## config.mk

```make
export PLATFORM = ihp-sg13g2
export DESIGN_NAME = rect_mover
export DESIGN_NICKNAME = d
export VERILOG_FILES = /design/src/rtl/rect_mover.sv
export SDC_FILE = /design/constraint.sdc
export NUM_CORES = 1
export LEC_CHECK = 0
export BUFFER_PORTS_ARGS = -buffer_cell sg13g2_buf_1
export CELL_PAD_IN_SITES_DETAIL_PLACEMENT = 0
export CELL_PAD_IN_SITES_GLOBAL_PLACEMENT = 1
export CORE_MARGIN = 20
export CORE_UTILIZATION = 40
export CTS_CLUSTER_SIZE = 6
export DETAILED_ROUTE_END_ITERATION = 12
export PLACE_DENSITY_LB_ADDON = 0.1
export SLEW_MARGIN = 20
export SYNTH_ARGS = -nofsm -noshare
export SYNTH_HDL_FRONTEND = slang
export SYNTH_SLANG_ARGS = --single-unit
```

## constraint.sdc

```tcl
create_clock -name vclock -period 2.1 [get_ports vclock]
set_input_delay 0.21 -clock vclock [delete_from_list [all_inputs] [get_ports vclock]]
set_output_delay 0.21 -clock vclock [all_outputs]
set_load 0.005 [all_outputs]
```

## src/rtl/rect_mover.sv

```systemverilog
// rect_mover: once per frame (vsync falling edge) advances a sprite's x/y position.
// Bounce mode reflects off the screen edges; manual mode steers from buttons with clamping.
module rect_mover #(
  parameter int SCREEN_W = 1024,
  parameter int SCREEN_H = 768,
  parameter int WIDTH    = 64,
  parameter int HEIGHT   = 64,
  parameter int STEP     = 4,
  parameter int X_INIT   = 480,
  parameter int Y_INIT   = 416
) (
  input  logic        vclock,
  input  logic        reset,
  input  logic        vsync,
  input  logic        auto,
  input  logic        pause,
  input  logic        up,
  input  logic        down,
  input  logic        left,
  input  logic        right,
  output logic [10:0] x,
  output logic [9:0]  y,
  output logic        bounce
);

  typedef enum logic [1:0] {
    WAIT   = 2'd0,
    MOVE_X = 2'd1,
    MOVE_Y = 2'd2,
    DONE   = 2'd3
  } state_t;

  localparam logic signed [11:0] X_LO   = 12'sd0;
  localparam logic signed [11:0] X_HI   = 12'(SCREEN_W - WIDTH);
  localparam logic signed [11:0] Y_LO   = 12'(HEIGHT);
  localparam logic signed [11:0] Y_HI   = 12'(SCREEN_H);
  localparam logic signed [11:0] STEP_S = 12'(STEP);

  // Signed per-frame displacement for one axis; dec/inc are the opposing buttons.
  function automatic logic signed [11:0] axis_delta(input logic am, input logic dir,
                                                    input logic dec, input logic inc);
    logic signed [11:0] d;
    if (am) begin
      d = dir ? STEP_S : -STEP_S;
    end else if (inc && !dec) begin
      d = STEP_S;
    end else if (dec && !inc) begin
      d = -STEP_S;
    end else begin
      d = 12'sd0;
    end
    return d;
  endfunction

  // Returns {violated, clamped value}; the violated bound is the clamped value.
  function automatic logic [12:0] clamp(input logic signed [11:0] c,
                                        input logic signed [11:0] lo,
                                        input logic signed [11:0] hi);
    logic [12:0] r;
    if (c < lo) begin
      r = {1'b1, lo};
    end else if (c > hi) begin
      r = {1'b1, hi};
    end else begin
      r = {1'b0, c};
    end
    return r;
  endfunction

  state_t             state_r;
  state_t             state_s;
  logic               vsync_d_r;
  logic               auto_l_r;
  logic               pause_l_r;
  logic               dir_x_r;
  logic               dir_y_r;
  logic               hit_r;
  logic               bounce_r;
  logic [10:0]        x_r;
  logic [9:0]         y_r;
  logic               tick_s;
  logic signed [11:0] x_cand_s;
  logic signed [11:0] y_cand_s;
  logic [12:0]        x_clamp_s;
  logic [12:0]        y_clamp_s;

  assign tick_s = vsync_d_r & ~vsync;

  // Candidate positions and their clamped/violation results for both axes.
  always_comb begin
    x_cand_s  = $signed({1'b0, x_r}) + axis_delta(auto_l_r, dir_x_r, left, right);
    y_cand_s  = $signed({2'b00, y_r}) + axis_delta(auto_l_r, dir_y_r, up, down);
    x_clamp_s = clamp(x_cand_s, X_LO, X_HI);
    y_clamp_s = clamp(y_cand_s, Y_LO, Y_HI);
  end

  // Frame sequencer next-state: one tick walks MOVE_X, MOVE_Y, DONE back to WAIT.
  always_comb begin
    state_s = state_r;
    case (state_r)
      WAIT: begin
        if (tick_s) begin
          state_s = MOVE_X;
        end else begin
          state_s = WAIT;
        end
      end
      MOVE_X:  state_s = MOVE_Y;
      MOVE_Y:  state_s = DONE;
      DONE:    state_s = WAIT;
      default: state_s = WAIT;
    endcase
  end

  // State register.
  always_ff @(posedge vclock) begin
    if (reset) begin
      state_r <= WAIT;
    end else begin
      state_r <= state_s;
    end
  end

  // Position, direction, hit and bounce registers updated in their move states.
  always_ff @(posedge vclock) begin
    if (reset) begin
      vsync_d_r <= 1'b0;
      auto_l_r  <= 1'b0;
      pause_l_r <= 1'b0;
      dir_x_r   <= 1'b1;
      dir_y_r   <= 1'b1;
      hit_r     <= 1'b0;
      bounce_r  <= 1'b0;
      x_r       <= 11'(X_INIT);
      y_r       <= 10'(Y_INIT);
    end else begin
      vsync_d_r <= vsync;
      bounce_r  <= 1'b0;
      case (state_r)
        WAIT: begin
          if (tick_s) begin
            auto_l_r  <= auto;
            pause_l_r <= pause;
            hit_r     <= 1'b0;
          end
        end
        MOVE_X: begin
          if (!pause_l_r) begin
            x_r <= x_clamp_s[10:0];
            if (auto_l_r && x_clamp_s[12]) begin
              dir_x_r <= ~dir_x_r;
              hit_r   <= 1'b1;
            end
          end
        end
        MOVE_Y: begin
          if (!pause_l_r) begin
            y_r <= y_clamp_s[9:0];
            if (auto_l_r && y_clamp_s[12]) begin
              dir_y_r <= ~dir_y_r;
              hit_r   <= 1'b1;
            end
            // Both axes hitting in one frame still collapse to one pulse.
            bounce_r <= hit_r | (auto_l_r & y_clamp_s[12]);
          end
        end
        DONE: begin
        end
        default: begin
        end
      endcase
    end
  end

  assign x      = x_r;
  assign y      = y_r;
  assign bounce = bounce_r;

endmodule

```

==> results of run 1 <==
[path summary, 6_finish.rpt]
kind         startpoint         end  slack [ns]  depth (start not counted)
max                y[3]        y[7]        0.56                          7
max reg2reg        y[3]        y[7]        0.56                          7
min               vsync   vsync_d_r        0.17                          2
min reg2reg  state_r[0]  state_r[1]        0.32                          2
[worst max-delay path: stages, from the launching register on]
cell      delay, ns
dfrbpq_1       0.24
or3_1          0.24
or3_2          0.19
a221oi_1       0.13
o21ai_1        0.23
a21oi_1        0.20
a21oi_1        0.11
o21ai_1        0.09
[registers in the layout (all words and copies together), names as in the netlist]
signal,cells
x,8
y,8
state_r,2
auto_l_r,1
bounce,1
dir_x_r,1
dir_y_r,1
hit_r,1
pause_l_r,1
vsync_d_r,1
[kinds of logic (layout without fill, tap and decap cells)]
group           Yosys count  in the layout
simple gates            146            146
compound gates           60             60
buf+inv                  30             62
flops                    25             25
mux                       9              9
xor+xnor                  3              3
other cells               2             30
[area by class of cell]
type	count	area, um2
clock buffers	5	72.6
repair buffers	41	298
inverters	13	72.6
fillers	557	4540
clock inverters	3	16.3
tie cells	30	218
multi-input cells	218	2180
flip-flops and latches	25	1220
[power by group through the flow]
stage / Sequential [W] / Combinational [W] / Clock, W
finish: 0.000653 / 0.000132 / 0.000212
global route: 0.000653 / 0.000148 / 0.000241
CTS: 0.000653 / 0.000131 / 0.000219
detailed placement: 0.000662 / 0.000130 / 0
global placement: 0.000662 / 0.000132 / 0
floorplan: 0.000657 / 0.000103 / 0
[metrics by stage]
step                      instances  power (W)
after floorplan                 303   0.000760
after global placement          327   0.000794
after detailed placement        327   0.000792
after CTS                       335    0.00100
after global routing            335    0.00104
final                           335   0.000997
[layer usage]
metal,GRT usage [%],vias up,share of wire [%]
Metal2,12.2,881,48
Metal4,0,0,0.54
Metal1,-,1074,-
Metal3,10.7,15,52
Metal5,0,-,0
[Yosys cell counts (3+ instances only)]
master	n
o21ai_1	24
a21oi_1	21
or4_1	5
mux2_1	7
nor2b_1	12
or2_1	7
nor2_1	21
buf_1	9
and2_1	12
a221oi_1	8
nand3_1	7
nand4_1	6
a21o_1	4
nand2b_1	12
nand2_1	29
buf_4	3
a22oi_1	3
nor4_1	7
nor3_1	13
or3_1	4
dfrbpq_1	25
xnor2_1	3
buf_2	4
inv_1	12
==> impl_metrics.json, run 1 <==
{
  "power_density_nw_per_um2": 244,
  "cts.path.max_buffers": 2,
  "switching_share_pct": 21.2,
  "maxSlewHeadroom_pct": 79.3,
  "hold_violations": 0,
  "root_buffer": "buf_4",
  "ys_types": 37,
  "status": "completed",
  "crit_type": "reg -> reg",
  "start_util_pct": 42.5,
  "hold_buffers": 0,
  "fin_nets": 343,
  "cp.required_ns": 2.18,
  "final_area_um2": 4080,
  "dp_hpwl_um": 5810,
  "grt_usage_pct": 5.69,
  "cp-start-kind": "register",
  "fp.dieArea_um2": 18400,
  "grt_max_degree": 9,
  "fin_skew_ns": 0.00781,
  "grt_antenna_before_repair": 0,
  "wire_per_inst_um": 22.0,
  "netlist_area_um2": 3660,
  "synth_seq_cells": 25,
  "placed_area_um2": 3990,
  "ant_nets": 0,
  "yosysSeqAreaShare_pct": 33.4,
  "synthDominantCellAreaShare_pct": 33.4,
  "synth_area_leader_cell": "dfrbpq_1",
  "final_common_cell": "buf_1",
  "synth_comb_area_leader": "simple AND/OR/NAND/NOR gates",
  "drv_fanout": 0,
  "fmax_mhz": 649,
  "drcViolationCount": 0,
  "setup_violations": 0,
  "wl_metal3_um": 3810,
  "wl_metal4_um": 40,
  "cts_resized": 0,
  "drt_iter0_markers": 69,
  "rows": 24,
  "fin_util_pct": 47.3,
  "arrival_ns": 1.62,
  "pwr-share-seq_pct": 65.5,
  "io_buffers": 25,
  "hp-class": "in -> reg",
  "clkLatencyLatePin_ns": 0.20,
  "netlist_instances": 275,
  "switching_power_w": 0.000212,
  "vias_per_cell": 5.88,
  "synth-compound-area-share_pct": 16.6,
  "hold_ws_ns": 0.170,
  "yosysWarnings": 1,
  "final_cell_mix": "buf_1 (41), nand2_1 (29), dfrbpq_1 (25), tiehi (25), o21ai_1 (24)",
  "synthXorXnorAreaFrac_pct": 1.19,
  "cell_internal_pwr_w": 0.000785,
  "end_kind": "register",
  "cts_setup_buffers": 0,
  "cts_tree": "done",
  "antenna_cells": 0,
  "comb_power_share_pct": 13.2,
  "die_h_um": 136,
  "dr.pass1.iters": 4,
  "grt_pass1_wl_um": 11900,
  "drv_cap": 0,
  "synth-main-ff-cell": "dfrbpq_1",
  "tightest_slew_ns": 0.518,
  "ios": 31,
  "grt_overflow_total": 0,
  "clk_pin_slew_ns": 0.05,
  "syn_area_per_cell_um2": 13.3,
  "cts.sinks": 25,
  "fin_crit_sh_pct": 73.4,
  "syn2layout_area_growth_pct": 11.5,
  "vias": 1970,
  "min_period_ns": 1.54,
  "drive_gt1_share_pct": 4.48,
  "die_x_um": 136,
  "rsz0062_at_grt": "no",
  "synthMuxAreaShare_pct": 4.56,
  "h-tree-depth": 2,
  "wl_um": 7350,
  "vdd.ir_drop.worst_uv": 1660,
  "slew_viol_final": 0,
  "wl_metal2_um": 3510,
  "synthSimpleGateAreaFrac_pct": 37.2,
  "post-place-ws_ns": 0.542,
  "n_tap_cell": 0,
  "grt_pass1_vias": 2103,
  "leakagePower_nw": 290,
  "synth_area_leaders": "dfrbpq_1 (33%), o21ai_1 (5.9%), nand2_1 (5.7%)",
  "timing.setup.tns_ns": 0,
  "cts_buffers": 5,
  "core-area_um2": 8620,
  "cp_max_fo": 8,
  "setup_slack_ns": 0.559,
  "clockPowerShare_pct": 21.3,
  "finalWeightedCongestion": 0.473
}
No activity file was read; power rests on OpenSTA's default activity.
==> run 2, diff against run 1 <==
clock period = 1.33 ns   (was 2.1 ns; I/O delays follow)
==> run 2 against run 1 <==
  * The run now ends with setup timing unresolved
  * Clock-buffer cell count unchanged
  * Register-to-register slack worse by 0.58 ns
  * Power up 61%
  * Design area up 14%
  * Via count up 8.8%
  * Sequential cell count unchanged
  * Critical path depth up 2
  * Clock power up 53%
  * Maximum frequency up 14%
  * Global-route usage up 0.52 points
  * Sequential power up 58%
  * Non-clock buffer count up 59
==> impl_metrics.json, run 2 (synthesis results as in run 1) <==
{
  "wl_um": 7950,
  "fp.dieArea_um2": 18400,
  "wl_metal4_um": 201,
  "cts_buffers": 5,
  "cp.required_ns": 1.40,
  "arrival_ns": 1.43,
  "drv_fanout": 0,
  "tightest_slew_ns": 0.321,
  "grt_overflow_total": 0,
  "switching_power_w": 0.000335,
  "critPathTopFamily": "simple AND/OR/NAND/NOR gates",
  "cp_max_fo": 3,
  "drcViolationCount": 0,
  "grt_max_degree": 9,
  "dp_hpwl_um": 6220,
  "cpMaxStageDelayCell": "dfrbpq_1",
  "cp-start-kind": "register",
  "clk_pin_slew_ns": 0.06,
  "finalWeightedCongestion": 0.474,
  "maxSlewHeadroom_pct": 87.2,
  "root_buffer": "buf_4",
  "setup_violations": 2,
  "register_area_um2": 1230,
  "leakagePower_nw": 261,
  "cts.sinks": 25,
  "fin_util_pct": 54.0,
  "vdd.ir_drop.worst_uv": 3420,
  "slew_viol_final": 0,
  "crit_path_cell_trace": "or3_1 -> buf_2 -> nand2b_1 -> mux2_2 -> mux2_2 -> a21o_1 -> buf_1 -> a21oi_2 -> nor3_2",
  "final_area_um2": 4650,
  "grt_pass1_wl_um": 13000,
  "multiInputGateArea_um2": 2230,
  "syn2layout_area_growth_pct": 27.1,
  "h-tree-depth": 2,
  "hold_violations": 0,
  "cts_tree": "done",
  "drv_cap": 0,
  "grt_usage_pct": 6.22,
  "wire_per_inst_um": 20.2,
  "vias": 2143,
  "drive_gt1_share_pct": 10.4,
  "placed_area_um2": 4340,
  "clkLatencyLatePin_ns": 0.20,
  "fin_nets": 402,
  "power_density_nw_per_um2": 345,
  "pwr-share-seq_pct": 64.2,
  "antenna_cells": 0,
  "cts.path.max_buffers": 2,
  "crit_type": "reg -> reg",
  "grt_pass1_vias": 2260,
  "vias_per_cell": 5.44,
  "comb_power_share_pct": 15.5,
  "final_common_cell": "buf_1",
  "core-area_um2": 8620,
  "start_util_pct": 42.5,
  "top_layer": "Metal4",
  "setup_slack_ns": -0.0246,
  "ant_nets": 0,
  "layoutNonFillerInstCount": 394,
  "fmax_mhz": 738,
  "final_cell_mix": "buf_1 (88), nand2_1 (29), tiehi (25)",
  "min_period_ns": 1.35,
  "ios": 31,
  "n_tap_cell": 0,
  "violations": "setup timing",
  "fin_skew_ns": 0.00773,
  "hold_buffers": 0,
  "rows": 24,
  "dr.pass1.iters": 4,
  "path_common_cell": "mux2_2",
  "clockPowerShare_pct": 20.3,
  "post-place-ws_ns": -0.0658,
  "end_kind": "register",
  "dpl.cell_count": 372,
  "grt_antenna_before_repair": 0,
  "fin_crit_sh_pct": 102,
  "wl_metal3_um": 3880,
  "cell_internal_pwr_w": 0.00127,
  "wl_metal2_um": 3880,
  "crit_path_max_incr_delay_ns": 0.19,
  "hp-class": "in -> reg",
  "fillers": 538,
  "drt_iter0_markers": 111,
  "rsz0062_at_grt": "yes",
  "io_buffers": 25,
  "die_h_um": 136,
  "status": "finished, violations left",
  "path_buf_inv": 2,
  "r2r_slack_ns": -0.02,
  "switching_share_pct": 20.9,
  "die_x_um": 136
}
-- run 2: layout make-up --
class | instances | share of cell area, %
Inverter | 13 | 1.68
Clock inverter | 3 | 0.351
Timing Repair Buffer | 100 | 17.3
Sequential cell | 25 | 26.5
Clock buffer | 5 | 1.56
Tie cell | 30 | 4.68
Multi-Input combinational cell | 218 | 48.0
-- run 2: metrics by stage --
stage / power [W] / hold slack [ns] / TNS, ns
detailed placement: 0.00127 / 0.305 / -0.340
floorplan: 0.00120 / 0.223 / 0
global route: 0.00168 / 0.0919 / -0.529
global placement: 0.00127 / 0.301 / -0.140
CTS: 0.00162 / 0.0914 / -0.0136
finish: 0.00160 / 0.0980 / -0.0307
-- run 2: final timing paths --
path / startpoint / end / depth (start not counted)
worst max-delay path: y[3] / bounce / 9
worst min-delay path: vsync / vsync_d_r / 2
worst max register to register: y[3] / bounce / 9
worst min register to register: state_r[0] / state_r[1] / 2
-- run 2: routing by layer --
metal	GRT usage, %	vias up
Metal1	-	1192
Metal2	14.6	919
Metal3	10.7	32
Metal4	0	0
Metal5	0	-
-- run 2: what timing repair did --
action | 4_1_cts | 5_1_grt
pin swaps | 5 | 12
endpoints found under the setup margin | 9 | 20
setup buffers | 5 | 10
gates resized for setup | 8 | 14
-- run 2: worst reg2reg max path: stages (launching register included) --
cell and delay (ns):
dfrbpq_1 0.19, or3_1 0.18, buf_2 0.10, nand2b_1 0.10
mux2_2 0.15, mux2_2 0.16, a21o_1 0.14, buf_1 0.08
a21oi_2 0.08, nor3_2 0.05
-- run 2: power groups by stage --
stage | clock network [W] | registers [W] | logic, W
final | 0.000325 | 0.00103 | 0.000249
after global routing | 0.000374 | 0.00103 | 0.000280
after CTS | 0.000345 | 0.00103 | 0.000244
after detailed placement | 0 | 0.00104 | 0.000232
after global placement | 0 | 0.00104 | 0.000232
after floorplan | 0 | 0.00104 | 0.000162
